File: src/rtl/ucsbece154_mem_arbiter_pkg.sv
// Shared definitions for the I/D cache refill arbiter: FSM states, grant encodings
// and block-geometry helpers.
package ucsbece154_mem_arbiter_pkg;

    typedef enum logic [1:0] {
        IDLE    = 2'd0,
        BURST   = 2'd1,
        RELEASE = 2'd2
    } state_t;

    localparam logic [1:0] GNT_NONE = 2'b00;
    localparam logic [1:0] GNT_I    = 2'b01;
    localparam logic [1:0] GNT_D    = 2'b10;

    localparam int DEFAULT_BLOCK_WORDS = 4;

    // Word-index bits inside a block, and byte-offset bits of a block-aligned address.
    function automatic int block_offset(input int block_words);
        return $clog2(block_words);
    endfunction

    function automatic int addr_offset(input int block_words);
        return 2 + $clog2(block_words);
    endfunction

    localparam int BLOCK_OFFSET = block_offset(DEFAULT_BLOCK_WORDS);
    localparam int OFFSET       = addr_offset(DEFAULT_BLOCK_WORDS);

endpackage

File: src/rtl/ucsbece154_mem_arbiter_if.sv
// Bundle of the two cache refill ports, the SDRAM block-read port and arbiter status.
// The slave modport is the arbiter's view; master is the view of caches plus memory.
interface ucsbece154_mem_arbiter_if #(
    parameter int WORD_SIZE = 32
);
    logic                 IReqValid;
    logic [31:0]          IReqAddress;
    logic                 IRespValid;
    logic                 IRespLast;
    logic                 DReqValid;
    logic [31:0]          DReqAddress;
    logic                 DRespValid;
    logic                 DRespLast;
    logic [WORD_SIZE-1:0] RespData;
    logic [31:0]          MemReadAddress;
    logic                 MemReadRequest;
    logic [WORD_SIZE-1:0] MemDataIn;
    logic                 MemDataReady;
    logic [1:0]           Grant;
    logic                 Overrun;

    modport slave (
        input  IReqValid, IReqAddress, DReqValid, DReqAddress, MemDataIn, MemDataReady,
        output IRespValid, IRespLast, DRespValid, DRespLast, RespData,
               MemReadAddress, MemReadRequest, Grant, Overrun
    );

    modport master (
        output IReqValid, IReqAddress, DReqValid, DReqAddress, MemDataIn, MemDataReady,
        input  IRespValid, IRespLast, DRespValid, DRespLast, RespData,
               MemReadAddress, MemReadRequest, Grant, Overrun
    );

endinterface

File: src/rtl/ucsbece154_rr_pick2.sv
// Two-way round-robin chooser: a lone requester always wins, a tie goes to the
// side named by prefer_d.
module ucsbece154_rr_pick2
    import ucsbece154_mem_arbiter_pkg::*;
(
    input  logic       i_valid,
    input  logic       d_valid,
    input  logic       prefer_d,
    output logic [1:0] choice
);

    always_comb begin
        choice = GNT_NONE;
        if (i_valid && d_valid) begin
            choice = prefer_d ? GNT_D : GNT_I;
        end else if (i_valid) begin
            choice = GNT_I;
        end else if (d_valid) begin
            choice = GNT_D;
        end
    end

endmodule

File: src/rtl/ucsbece154_mem_arbiter.sv
// Shares the SDRAM block-read port between icache and dcache refills, one burst per
// grant, routing each returned word back to its owner as a registered pulse.
module ucsbece154_mem_arbiter
    import ucsbece154_mem_arbiter_pkg::*;
#(
    parameter int BLOCK_WORDS = DEFAULT_BLOCK_WORDS,
    parameter int WORD_SIZE   = 32
) (
    input  logic                    Clk,
    input  logic                    Reset,
    ucsbece154_mem_arbiter_if.slave bus
);

    localparam int               CNT_W       = block_offset(BLOCK_WORDS);
    localparam int               ADDR_OFFSET = addr_offset(BLOCK_WORDS);
    localparam logic [31:0]      ALIGN_MASK  = ~((32'd1 << ADDR_OFFSET) - 32'd1);
    localparam logic [CNT_W-1:0] LAST_WORD   = CNT_W'(BLOCK_WORDS - 1);

    state_t               state;
    logic [1:0]           grant;
    logic [1:0]           pick;
    logic [CNT_W-1:0]     word_cnt;
    logic                 prefer_d;
    logic                 mem_req;
    logic [31:0]          mem_addr;
    logic [31:0]          chosen_addr;
    logic [WORD_SIZE-1:0] resp_data;
    logic                 i_valid;
    logic                 i_last;
    logic                 d_valid;
    logic                 d_last;
    logic                 overrun;

    ucsbece154_rr_pick2 picker (
        .i_valid  (bus.IReqValid),
        .d_valid  (bus.DReqValid),
        .prefer_d (prefer_d),
        .choice   (pick)
    );

    assign chosen_addr = (pick == GNT_D) ? bus.DReqAddress : bus.IReqAddress;

    // RELEASE always costs one cycle so the controller sees MemReadRequest low between bursts.
    always_ff @(posedge Clk or posedge Reset) begin
        if (Reset) begin
            state     <= IDLE;
            grant     <= GNT_NONE;
            mem_req   <= 1'b0;
            mem_addr  <= '0;
            word_cnt  <= '0;
            prefer_d  <= 1'b0;
            resp_data <= '0;
            i_valid   <= 1'b0;
            i_last    <= 1'b0;
            d_valid   <= 1'b0;
            d_last    <= 1'b0;
            overrun   <= 1'b0;
        end else begin
            i_valid <= 1'b0;
            i_last  <= 1'b0;
            d_valid <= 1'b0;
            d_last  <= 1'b0;
            case (state)
                IDLE: begin
                    if (bus.MemDataReady) begin
                        overrun <= 1'b1;
                    end
                    if (pick != GNT_NONE) begin
                        mem_addr <= chosen_addr & ALIGN_MASK;
                        mem_req  <= 1'b1;
                        grant    <= pick;
                        word_cnt <= '0;
                        prefer_d <= (pick == GNT_I);
                        state    <= BURST;
                    end
                end
                BURST: begin
                    if (bus.MemDataReady) begin
                        resp_data <= bus.MemDataIn;
                        if (grant == GNT_D) begin
                            d_valid <= 1'b1;
                        end else begin
                            i_valid <= 1'b1;
                        end
                        if (word_cnt == LAST_WORD) begin
                            if (grant == GNT_D) begin
                                d_last <= 1'b1;
                            end else begin
                                i_last <= 1'b1;
                            end
                            mem_req  <= 1'b0;
                            word_cnt <= '0;
                            state    <= RELEASE;
                        end else begin
                            word_cnt <= word_cnt + CNT_W'(1);
                        end
                    end
                end
                RELEASE: begin
                    if (bus.MemDataReady) begin
                        overrun <= 1'b1;
                    end
                    grant <= GNT_NONE;
                    state <= IDLE;
                end
                default: begin
                    state <= IDLE;
                end
            endcase
        end
    end

    assign bus.IRespValid     = i_valid;
    assign bus.IRespLast      = i_last;
    assign bus.DRespValid     = d_valid;
    assign bus.DRespLast      = d_last;
    assign bus.RespData       = resp_data;
    assign bus.MemReadAddress = mem_addr;
    assign bus.MemReadRequest = mem_req;
    assign bus.Grant          = grant;
    assign bus.Overrun        = overrun;

endmodule

File: src/flat_wrapper.sv
// flat-port wrapper written by rule: the top's interface ports become plain ports
module ucsbece154_mem_arbiter_flat import ucsbece154_mem_arbiter_pkg::*;
#(
    parameter int BLOCK_WORDS = DEFAULT_BLOCK_WORDS,
    parameter int WORD_SIZE   = 32
)
  (Clk, Reset, bus_IReqValid, bus_IReqAddress, bus_DReqValid, bus_DReqAddress, bus_MemDataIn, bus_MemDataReady, bus_IRespValid, bus_IRespLast, bus_DRespValid, bus_DRespLast, bus_RespData, bus_MemReadAddress, bus_MemReadRequest, bus_Grant, bus_Overrun);
  ucsbece154_mem_arbiter_if #(.WORD_SIZE(WORD_SIZE)) bus_i ();
  input  logic Clk;
  input  logic Reset;
  input wire logic [$bits(bus_i.IReqValid)-1:0] bus_IReqValid;
  input wire logic [$bits(bus_i.IReqAddress)-1:0] bus_IReqAddress;
  input wire logic [$bits(bus_i.DReqValid)-1:0] bus_DReqValid;
  input wire logic [$bits(bus_i.DReqAddress)-1:0] bus_DReqAddress;
  input wire logic [$bits(bus_i.MemDataIn)-1:0] bus_MemDataIn;
  input wire logic [$bits(bus_i.MemDataReady)-1:0] bus_MemDataReady;
  output wire logic [$bits(bus_i.IRespValid)-1:0] bus_IRespValid;
  output wire logic [$bits(bus_i.IRespLast)-1:0] bus_IRespLast;
  output wire logic [$bits(bus_i.DRespValid)-1:0] bus_DRespValid;
  output wire logic [$bits(bus_i.DRespLast)-1:0] bus_DRespLast;
  output wire logic [$bits(bus_i.RespData)-1:0] bus_RespData;
  output wire logic [$bits(bus_i.MemReadAddress)-1:0] bus_MemReadAddress;
  output wire logic [$bits(bus_i.MemReadRequest)-1:0] bus_MemReadRequest;
  output wire logic [$bits(bus_i.Grant)-1:0] bus_Grant;
  output wire logic [$bits(bus_i.Overrun)-1:0] bus_Overrun;
  assign bus_i.IReqValid = bus_IReqValid;
  assign bus_i.IReqAddress = bus_IReqAddress;
  assign bus_i.DReqValid = bus_DReqValid;
  assign bus_i.DReqAddress = bus_DReqAddress;
  assign bus_i.MemDataIn = bus_MemDataIn;
  assign bus_i.MemDataReady = bus_MemDataReady;
  assign bus_IRespValid = bus_i.IRespValid;
  assign bus_IRespLast = bus_i.IRespLast;
  assign bus_DRespValid = bus_i.DRespValid;
  assign bus_DRespLast = bus_i.DRespLast;
  assign bus_RespData = bus_i.RespData;
  assign bus_MemReadAddress = bus_i.MemReadAddress;
  assign bus_MemReadRequest = bus_i.MemReadRequest;
  assign bus_Grant = bus_i.Grant;
  assign bus_Overrun = bus_i.Overrun;
  ucsbece154_mem_arbiter #(.BLOCK_WORDS(BLOCK_WORDS), .WORD_SIZE(WORD_SIZE)) u_core (.Clk(Clk), .Reset(Reset), .bus(bus_i));
endmodule
File: config.mk
export PLATFORM = ihp-sg13g2
export DESIGN_NAME = ucsbece154_mem_arbiter_flat
export DESIGN_NICKNAME = d
export VERILOG_FILES = /design/src/rtl/ucsbece154_mem_arbiter_pkg.sv /design/src/rtl/ucsbece154_mem_arbiter_if.sv /design/src/rtl/ucsbece154_rr_pick2.sv /design/src/rtl/ucsbece154_mem_arbiter.sv /design/src/flat_wrapper.sv
export SDC_FILE = /design/constraint.sdc
export NUM_CORES = 1
export LEC_CHECK = 0
export ABC_AREA = 1
export BUFFER_PORTS_ARGS = -buffer_cell sg13g2_buf_2
export CORE_UTILIZATION = 47
export DETAILED_ROUTE_END_ITERATION = 7
export PLACE_DENSITY = 0.77
export RECOVER_POWER = 100
export SLEW_MARGIN = 20
export SYNTH_ARGS = -nofsm -noshare
export SYNTH_HDL_FRONTEND = slang
export SYNTH_SLANG_ARGS = --single-unit
export TNS_END_PERCENT = 100
File: constraint.sdc
create_clock -name Clk -period 1.78 [get_ports Clk]
set_input_delay 0.178 -clock Clk [delete_from_list [all_inputs] [get_ports Clk]]
set_output_delay 0.178 -clock Clk [all_outputs]
set_load 0.02 [all_outputs]
==> results.sh, run 1 <==
export IMPL_status="finished with violations"
export IMPL_violations="fanout limit"
export IMPL_worst_path_max_delay_cell="nor2_1"
export IMPL_design_area_um2=7620
export IMPL_cp_required_ns=1.98
export IMPL_tapCellCount=0
export IMPL_synth_simple_area_share_pct=20.8
export IMPL_slew_headroom_pct=90.1
export IMPL_clockBufferDepth=2
export IMPL_critical_path_startpoint_type="flop"
export IMPL_cts_tree="done"
export IMPL_synth_avg_cell_area_um2=20.4
export IMPL_p_clk_share_pct=17.5
export IMPL_drv_slew=0
export IMPL_netlist_area_leader_share_pct=60.8
export IMPL_fanout_violations=1
export IMPL_p_per_area_nw_per_um2=847
export IMPL_r2r_start="u_core.state[0]"
export IMPL_seq_power_share_pct=53.6
export IMPL_synthMuxAreaShare_pct=9.86
export IMPL_ff2ff_path_depth=8
export IMPL_path_buf_inv=4
export IMPL_synth_xor_area_share_pct=0
export IMPL_fin_crit_sh_pct=74.1
export IMPL_end_kind="flop"
export IMPL_layout_nets=590
export IMPL_worst_setup_path_type="reg2reg"
export IMPL_rsz0062_at_grt="no"
export IMPL_vias=2770
export IMPL_initial_core_util_pct=48.2
export IMPL_holdPathStages=3
export IMPL_core_um2=12200
export IMPL_area_delta_synth_final_pct=29.4
export IMPL_syn_area_um2=5890
export IMPL_max_freq_ghz=0.758
export IMPL_post_cts_setup_buffers=0
export IMPL_die_w_um=147
export IMPL_drv_cap=0
export IMPL_yosysWarningCount=1
export IMPL_hold_class="in2reg"
export IMPL_drive_gt1_share_pct=22.1
export IMPL_grt_antenna_before_repair=0
export IMPL_cts_buffers=17
export IMPL_grt_overflow=0
export IMPL_rr_endpoint="u_core.bus.MemReadAddress[29]"
export IMPL_die_h_um=147
export IMPL_clock_sinks=73
export IMPL_r2r_slack_ns=0.46
export IMPL_combPwrFrac_pct=28.9
export IMPL_first_pass_iters=4
export IMPL_hold_viol=0
export IMPL_utilization_pct=62.4
export IMPL_yosysMostFrequentCell="dfrbpq_1"
export IMPL_crit_fanout=8
export IMPL_ant_nets=0
export IMPL_cp_arrival_ns=1.52
export IMPL_antennaDiodeCount=0
export IMPL_syn_inst=288
export IMPL_insertion_delay_ns=0.33
export IMPL_hp_start="bus_IReqAddress[30]"
export IMPL_synth_seq_cells=73
export IMPL_dp_worst_setup_slack_ns=0.572
export IMPL_p_sw_share_pct=27.8
export IMPL_grt_pass1_vias=3054
export IMPL_p_int_w=0.00466
export IMPL_tns_ns=0
export IMPL_ctsResizeCount=0
export IMPL_p_switching_w=0.00180
export IMPL_cpPeakStageDelay_ns=0.21
export IMPL_cts_root_buf="buf_4"
export IMPL_synth_comb_area_leader="simple AND/OR/NAND/NOR gates"
export IMPL_fin_cells=494
export IMPL_setup_ws_ns=0.462
export IMPL_clk_pin_slew_ns=0.03
export IMPL_placed_cells=470
export IMPL_tightestPinTransition_ns=0.249
export IMPL_io_pins=173
export IMPL_path_delay_family="buffers and inverters"
export IMPL_synth_ff_type="dfrbpq_1"
export IMPL_die_area_um2=21600
export IMPL_drc=0
export IMPL_period_needed_ns=1.32
export IMPL_power_leakage_nw=330
export IMPL_synthTopCellsByArea="dfrbpq_1, mux2_1, nand3_1"
export IMPL_path_cells="inv_1, nand2_1, nor2_1, inv_1, buf_1, buf_1, nand2_1, nand3_1"
export IMPL_grt_pass1_wl_um=20700
export IMPL_drt_iter0_drc=150
export IMPL_gr_usage_all_layers_pct=8.62
export IMPL_wl_per_cell_um=27.2
export IMPL_synth_top_area_cell="dfrbpq_1"
export IMPL_ys_types=23
export IMPL_row_count=29
export IMPL_hold_end="u_core.bus.MemReadAddress[30]"
export IMPL_synth_compound_area_share_pct=1.45
export IMPL_crit_path_start="u_core.state[0]"
export IMPL_ir_worst_vdd_uv=18000
export IMPL_io_buffers=160
export IMPL_gp_congestion=0.570
export IMPL_grt_start_max_net_pins=17
export IMPL_ys_top_cells_by_count="dfrbpq_1, nand3_1, nand2_1"
export IMPL_postCtsHoldBufs=0
export IMPL_hpwl_um=11000
export IMPL_clock_skew_final_ns=0.00389
export IMPL_placed_area_um2=7330
export IMPL_wl_um=13400
export IMPL_setup_violations=0
export IMPL_htreeDepth=4
export IMPL_vias_per_cell=5.61
export IMPL_yosysSeqAreaShare_pct=60.8
==> layout by cell type (no fill, tap or decap) <==
cell	synthesis	final
buf_1	8	112
buf_2	7	92
dfrbpq_1	73	73
nand3_1	58	58
nand2_1	36	38
mux2_1	32	32
nand4_1	27	27
inv_1	9	18
buf_8	2	16
nor2_1	5	8
a21oi_1	5	5
tielo	1	4
o21ai_1	3	3
nand2b_1	2	2
nor3_1	2	2
nor2b_1	1	1
and2_1	1	1
a21o_1	1	1
buf_4	6	1
==> routing by layer <==
layer	share of wire, %	vias to the layer above	track usage (%)	wire (um)
Metal2	54	1252	22.5	7320
Metal4	2.3	0	0	310
Metal3	43	54	13.1	5810
Metal1	-	1464	-	-
Metal5	0	-	0	0
==> logic make-up after synthesis <==
logic type	Yosys count
AOI/OAI and AO/OA	9
DFF	73
and+or+nand+nor	137
other	1
buffers and inverters	36
muxes	32
==> registers in the layout (all words and copies together), names as in the netlist <==
signal / count
u_core.bus.Overrun: 1
u_core.bus.DRespValid: 1
u_core.bus.IRespLast: 1
u_core.bus.Grant: 2
u_core.bus.MemReadRequest: 1
u_core.bus.MemReadAddress: 28
u_core.bus.RespData: 32
u_core.bus.IRespValid: 1
u_core.state: 2
u_core.prefer_d: 1
u_core.bus.DRespLast: 1
u_core.word_cnt: 2
==> tightest hold or removal path, delay by kind of cell <==
kind,cells,cell delay (ns)
buffers and inverters,1,0.06
and+or+nand+nor,2,0.10
==> power groups by stage <==
| stage | clock (W) | sequential, W | combinational, W |
|---|---|---|---|
| after detailed placement | 0 | 0.00350 | 0.00203 |
| after global placement | 0 | 0.00348 | 0.00200 |
| after global routing | 0.00121 | 0.00353 | 0.00207 |
| after floorplan | 0 | 0.00386 | 0.000906 |
| after CTS | 0.00115 | 0.00349 | 0.00204 |
| final | 0.00113 | 0.00346 | 0.00187 |
==> layout make-up <==
cell class / count / area (um2)
fill: 655 / 4590
sequential: 73 / 3580
multi-input combinational: 178 / 1870
timing repair buffer: 204 / 1650
clock buffer: 17 / 392
inverter: 11 / 59.9
clock inverter: 7 / 38.1
tie: 4 / 29.0
==> worst max path at each step <==
stage	end	slack, ns	depth (start not counted)
global route	u_core.bus.MemReadAddress[27]	0.27	8
detailed placement	u_core.bus.MemReadAddress[22]	0.57	7
CTS	u_core.bus.MemReadAddress[22]	0.60	7
global placement	u_core.bus.MemReadAddress[30]	0.59	8
finish	u_core.bus.MemReadAddress[29]	0.46	8
floorplan	u_core.bus.DRespLast	0.12	1
==> per-stage QoR <==
step / hold WS, ns / total power [W]
after global routing: 0.0145 / 0.00681
after global placement: 0.275 / 0.00548
after detailed placement: 0.279 / 0.00554
after floorplan: 0.277 / 0.00476
after CTS: 0.0265 / 0.00668
final: 0.0408 / 0.00645
Note: power is estimated with default switching activity, not from simulation.
==> run 2, diff against run 1 <==
--- a/config.mk
+++ b/config.mk
@@ -7,9 +7,9 @@
 export LEC_CHECK = 0
 export ABC_AREA = 1
 export BUFFER_PORTS_ARGS = -buffer_cell sg13g2_buf_2
-export CORE_UTILIZATION = 47
+export CORE_UTILIZATION = 43
 export DETAILED_ROUTE_END_ITERATION = 7
-export PLACE_DENSITY = 0.77
+export PLACE_DENSITY = 0.74
 export RECOVER_POWER = 100
 export SLEW_MARGIN = 20
 export SYNTH_ARGS = -nofsm -noshare
==> constraint.sdc (replaced) <==
create_clock -name Clk -period 1.05 [get_ports Clk]
set_input_delay 0.105 -clock Clk [delete_from_list [all_inputs] [get_ports Clk]]
set_output_delay 0.105 -clock Clk [all_outputs]
set_load 0.02 [all_outputs]
==> results.sh, run 2 (synthesized netlist as in run 1, its figures left out) <==
export IMPL_grt_pass1_wl_um=24000
export IMPL_fanout_violations=1
export IMPL_largest_register_ff_count=32
export IMPL_layout_nets=678
export IMPL_first_pass_iters=4
export IMPL_initial_core_util_pct=44.5
export IMPL_drv_cap=0
export IMPL_drv_slew=0
export IMPL_combPwrFrac_pct=30.9
export IMPL_cts_tree="done"
export IMPL_cts_root_buf="buf_4"
export IMPL_cts_buffers=17
export IMPL_die_h_um=152
export IMPL_drt_iter0_drc=210
export IMPL_wl_um=15800
export IMPL_wl_per_cell_um=27.2
export IMPL_tapCellCount=0
export IMPL_p_sw_share_pct=28.3
export IMPL_hold_class="in2reg"
export IMPL_setup_ws_ns=0.0878
export IMPL_gr_usage_all_layers_pct=9.25
export IMPL_p_per_area_nw_per_um2=1250
export IMPL_grt_start_max_net_pins=17
export IMPL_clockBufferDepth=2
export IMPL_critical_path_startpoint_type="flop"
export IMPL_slew_headroom_pct=90.3
export IMPL_core_um2=13200
export IMPL_grt_pass1_vias=3326
export IMPL_clk_pin_slew_ns=0.03
export IMPL_tns_ns=0
export IMPL_area_delta_synth_final_pct=53.9
export IMPL_dp_worst_setup_slack_ns=0.0865
export IMPL_ir_worst_vdd_uv=19500
export IMPL_p_clk_share_pct=17.0
export IMPL_row_count=30
export IMPL_antennaDiodeCount=0
export IMPL_ant_nets=0
export IMPL_die_area_um2=23100
export IMPL_setup_violations=0
export IMPL_rsz0062_at_grt="no"
export IMPL_cp_required_ns=1.25
export IMPL_path_cells="nor2_2, buf_1, nand4_1, nand3_1"
export IMPL_crit_fanout=8
export IMPL_max_freq_ghz=1.04
export IMPL_seq_power_share_pct=52.1
export IMPL_worst_setup_path_type="reg2reg"
export IMPL_io_buffers=160
export IMPL_gp_congestion=0.547
export IMPL_violations="fanout limit"
export IMPL_num_fill_cells=608
export IMPL_hold_viol=0
export IMPL_insertion_delay_ns=0.33
export IMPL_worst_path_max_delay_cell="buf_1"
export IMPL_end_kind="flop"
export IMPL_drive_gt1_share_pct=21.5
export IMPL_power_leakage_nw=343
export IMPL_fin_crit_sh_pct=91.6
export IMPL_status="finished with violations"
export IMPL_hpwl_um=11100
export IMPL_clock_skew_final_ns=0.00863
export IMPL_final_common_cell="buf_1"
export IMPL_io_pins=173
export IMPL_p_int_w=0.00811
export IMPL_final_cell_mix="buf_1, buf_2, dlygate4sd3_1"
export IMPL_cpPeakStageDelay_ns=0.22
export IMPL_grt_antenna_before_repair=0
export IMPL_drc=0
export IMPL_grt_overflow=0
export IMPL_vias_per_cell=5.52
export IMPL_p_switching_w=0.00319
export IMPL_tightestPinTransition_ns=0.242
export IMPL_vias=3213
export IMPL_period_needed_ns=0.962
export IMPL_die_w_um=152
export IMPL_cp_arrival_ns=1.17
export IMPL_htreeDepth=4
export IMPL_clock_sinks=73
-- run 2: cell count changes in the layout (fill, tap and decap cells not counted), sizes merged --
cell / before / now
dlygate4sd3: 0 / 84
buf: 221 / 225
-- run 2: path summary, 6_finish.rpt --
check | from | end | slack [ns] | cells after the start
min in group asynchronous | Reset | u_core.bus.Overrun | 0.07 | 2
min | bus_IReqAddress[19] | u_core.bus.MemReadAddress[19] | 0.02 | 3
min reg2reg | u_core.bus.Overrun | u_core.bus.Overrun | 0.28 | 1
max reg2reg | u_core.state[0] | u_core.bus.MemReadAddress[13] | 0.09 | 4
max | u_core.state[0] | u_core.bus.MemReadAddress[13] | 0.09 | 4
max in group asynchronous | Reset | u_core.bus.MemReadAddress[19] | 0.43 | 4
-- run 2: what timing repair did --
action	CTS	global route
hold buffers	83	1
setup endpoints to repair	0	2
resized for setup	0	2
hold endpoints to repair	60	1
setup buffers	0	0
-- run 2: power groups by stage --
stage	registers [W]	logic [W]	clock network, W
after CTS	0.00590	0.00371	0.00195
final	0.00589	0.00350	0.00192
after floorplan	0.00653	0.00154	0
after detailed placement	0.00593	0.00351	0
after global routing	0.00599	0.00382	0.00207
after global placement	0.00589	0.00347	0
-- run 2: layout make-up --
| cell class | instances | area, um2 | area share, % |
|---|---|---|---|
| inverters | 11 | 63.5 | 0.701 |
| flip-flops and latches | 73 | 3580 | 39.5 |
| tie cells | 4 | 29.0 | 0.320 |
| repair buffers | 292 | 3070 | 33.9 |
| clock buffers | 17 | 392 | 4.33 |
| multi-input cells | 178 | 1890 | 20.9 |
| clock inverters | 7 | 38.1 | 0.421 |
-- run 2: worst max-delay path: cells and delay by family (launching register included) --
kind,cells,cell delay [ns]
simple gates,3,0.43
buf+inv,1,0.22
flops,1,0.20
-- run 2: metal layers --
metal   track usage [%]  share of wire (%)  routed length (um)  vias to the layer above
Metal1                -                  -                   -                     1642
Metal2             26.1                 57                8940                     1427
Metal3             11.9                 37                5820                      144
Metal4            0.844                6.6                1050                        0
Metal5                0                  0                   0                        -
-- run 2: per-stage QoR --
stage | std cells | instance area [um2] | power, W | hold WS, ns | util, %
finish | 582 | 9060 | 0.0113 | 0.0230 | 68.5
global placement | 474 | 7400 | 0.00936 | 0.277 | 55.9
global route | 582 | 9060 | 0.0119 | 0.0239 | 68.5
floorplan | 291 | 5910 | 0.00806 | 0.228 | -
CTS | 581 | 9180 | 0.0116 | 0.000445 | 69.4
detailed placement | 474 | 7400 | 0.00944 | 0.279 | 55.9
==> run 3, diff against run 2 <==
--- a/config.mk
+++ b/config.mk
@@ -7,12 +7,13 @@
 export LEC_CHECK = 0
 export ABC_AREA = 1
 export BUFFER_PORTS_ARGS = -buffer_cell sg13g2_buf_2
-export CORE_UTILIZATION = 43
+export CORE_UTILIZATION = 44
 export DETAILED_ROUTE_END_ITERATION = 7
 export PLACE_DENSITY = 0.74
 export RECOVER_POWER = 100
 export SLEW_MARGIN = 20
 export SYNTH_ARGS = -nofsm -noshare
 export SYNTH_HDL_FRONTEND = slang
+export SYNTH_HIERARCHICAL = 1
 export SYNTH_SLANG_ARGS = --single-unit
 export TNS_END_PERCENT = 100
==> results.sh, run 3 <==
export IMPL_final_cell_mix="buf_2, nand2_1, nand2_2"
export IMPL_synth_seq_cells=73
export IMPL_cpPeakStageDelay_ns=0.21
export IMPL_grt_overflow=0
export IMPL_clock_sinks=73
export IMPL_cp_arrival_ns=1.19
export IMPL_regArea_um2=3580
export IMPL_ant_nets=0
export IMPL_hold_viol=0
export IMPL_p_int_w=0.00824
export IMPL_area_delta_synth_final_pct=43.0
export IMPL_setup_violations=0
export IMPL_seq_power_share_pct=50.4
export IMPL_p_per_area_nw_per_um2=1240
export IMPL_io_pins=173
export IMPL_cp_required_ns=1.26
export IMPL_gr_usage_all_layers_pct=8.42
export IMPL_p_clk_share_pct=16.5
export IMPL_worst_path_max_delay_cell="dfrbpq_2"
export IMPL_synth_ff_type="dfrbpq_1"
export IMPL_yosysMostFrequentCell="nand2_1"
export IMPL_ys_types=24
export IMPL_die_h_um=157
export IMPL_worst_setup_path_type="reg2reg"
export IMPL_hp_start="bus_DReqAddress[11]"
export IMPL_num_fill_cells=714
export IMPL_clockBufferDepth=2
export IMPL_max_freq_ghz=1.02
export IMPL_holdWs_ns=0.0126
export IMPL_drv_slew=0
export IMPL_synth_avg_cell_area_um2=16.1
export IMPL_insertion_delay_ns=0.33
export IMPL_slew_headroom_pct=90.5
export IMPL_synth_top_area_cell="dfrbpq_1"
export IMPL_ff2ff_path_depth=8
export IMPL_multi_input_area_um2=2380
export IMPL_power_leakage_nw=383
export IMPL_crit_path_start="u_core/prefer_d"
export IMPL_critical_path_startpoint_type="flop"
export IMPL_wl_metal4_um=358
export IMPL_tapCellCount=0
export IMPL_hpwl_um=12000
export IMPL_drc=0
export IMPL_setup_ws_ns=0.0687
export IMPL_yosysSeqAreaShare_pct=54.3
export IMPL_fanout_violations=1
export IMPL_hold_class="in2reg"
export IMPL_ys_top_cells_by_count="nand2_1, nand2_2, dfrbpq_1"
export IMPL_r2r_slack_ns=0.07
export IMPL_metal3_length_um=5660
export IMPL_combPwrFrac_pct=33.1
export IMPL_layout_nets=771
export IMPL_gp_congestion=0.574
export IMPL_tightestPinTransition_ns=0.239
export IMPL_clock_skew_final_ns=0.00257
export IMPL_htreeDepth=4
export IMPL_grt_pass1_vias=3477
export IMPL_largest_register_ff_count=32
export IMPL_initial_core_util_pct=46.1
export IMPL_netlist_area_leader_share_pct=54.3
export IMPL_drt_iter0_drc=192
export IMPL_p_switching_w=0.00340
export IMPL_drv_cap=0
export IMPL_synthTopCellsByArea="dfrbpq_1, nand2_1, nand2_2"
export IMPL_status="finished with violations"
export IMPL_dp_worst_setup_slack_ns=-0.0346
export IMPL_cts_root_buf="buf_4"
export IMPL_holdPathStages=5
export IMPL_wl_per_cell_um=23.1
export IMPL_wl_um=15600
export IMPL_grt_pass1_wl_um=23300
export IMPL_first_pass_iters=4
export IMPL_clk_pin_slew_ns=0.03
export IMPL_r2r_start="u_core/prefer_d"
export IMPL_cts_tree="done"
export IMPL_cts_buffers=17
export IMPL_path_common_cell="nand2_1"
export IMPL_fin_crit_sh_pct=93.5
export IMPL_io_buffers=160
export IMPL_wl_metal2_um=9590
export IMPL_row_count=31
export IMPL_grt_antenna_before_repair=0
export IMPL_final_common_cell="buf_2"
export IMPL_crit_fanout=6
export IMPL_end_kind="flop"
export IMPL_ir_worst_vdd_uv=58800
export IMPL_yosysWarningCount=5
export IMPL_grt_start_max_net_pins=17
export IMPL_vias_per_cell=5.02
export IMPL_die_area_um2=24700
export IMPL_path_cells="a21oi_2, inv_2, nand2_1, nand2_2, buf_4, buf_4, nand2_1, nand2_1"
export IMPL_syn_inst=410
export IMPL_period_needed_ns=0.981
export IMPL_syn_area_um2=6580
export IMPL_antennaDiodeCount=0
export IMPL_die_w_um=157
export IMPL_drive_gt1_share_pct=42.7
export IMPL_rsz0062_at_grt="yes"
export IMPL_core_um2=14300
export IMPL_vias=3391
export IMPL_p_sw_share_pct=29.2
export IMPL_violations="fanout limit"
==> run 3: cell families after synthesis <==
logic type	share of synthesized area, %
flip-flops	54.3
AO/OA/AOI/OAI	5.73
other	0.110
buffers and inverters	9.43
AND/OR/NAND/NOR	30.4
==> run 3: through the flow <==
step	util, %	std cells	TNS (ns)	total power, W	instance area [um2]
2_1_floorplan	-	413	0	0.00812	6600
3_3_place_gp	57.7	605	0	0.00946	8250
3_5_place_dp	57.7	605	-0.391	0.00960	8250
4_1_cts	64.7	663	0	0.0116	9240
5_1_grt	65.9	675	-0.00883	0.0122	9410
6_report	65.9	675	0	0.0116	9410
==> run 3: what timing repair did <==
item,4_1_cts,5_1_grt
setup endpoints to repair,26,28
setup buffers,1,4
hold buffers,33,8
pin swaps,1,2
resized for setup,1,10
hold endpoints to repair,34,8
==> run 3: final cells by class <==
class                   count  share of cell area [%]
clock buffers              17                    4.16
clock inverters             7                   0.405
repair buffers            259                    29.0
multi-input cells         270                    25.3
tie cells                   4                   0.308
flip-flops and latches     73                    38.0
inverters                  45                    2.91
==> run 3: worst paths after layout <==
kind                                            endpoint
setup / recovery           u_core/bus.MemReadAddress[26]
hold / removal             u_core/bus.MemReadAddress[11]
setup reg to reg           u_core/bus.MemReadAddress[26]
hold reg to reg                       u_core/bus.Overrun
max in group asynchronous         u_core/bus.RespData[7]
min in group asynchronous   u_core/bus.MemReadAddress[7]
==> run 3: worst max-delay path: cells and delay by family (launching register included) <==
| family | cells | cell delay [ns] |
|---|---|---|
| buf+inv | 3 | 0.30 |
| compound gates | 1 | 0.10 |
| flops | 1 | 0.21 |
| simple gates | 4 | 0.26 |
==> run 3: per-layer routing <==
metal	share of wire [%]	vias up	GRT usage, %
Metal1	-	1807	-
Metal2	61	1525	23.9
Metal3	36	59	11.1
Metal4	2.3	0	0.129
Metal5	0	-	0
==> run 3: power groups by stage <==
stage	combinational, W	clock [W]	sequential [W]
floorplan	0.00165	0	0.00647
global placement	0.00361	0	0.00585
detailed placement	0.00371	0	0.00589
CTS	0.00380	0.00196	0.00587
global route	0.00420	0.00207	0.00597
finish	0.00385	0.00192	0.00587
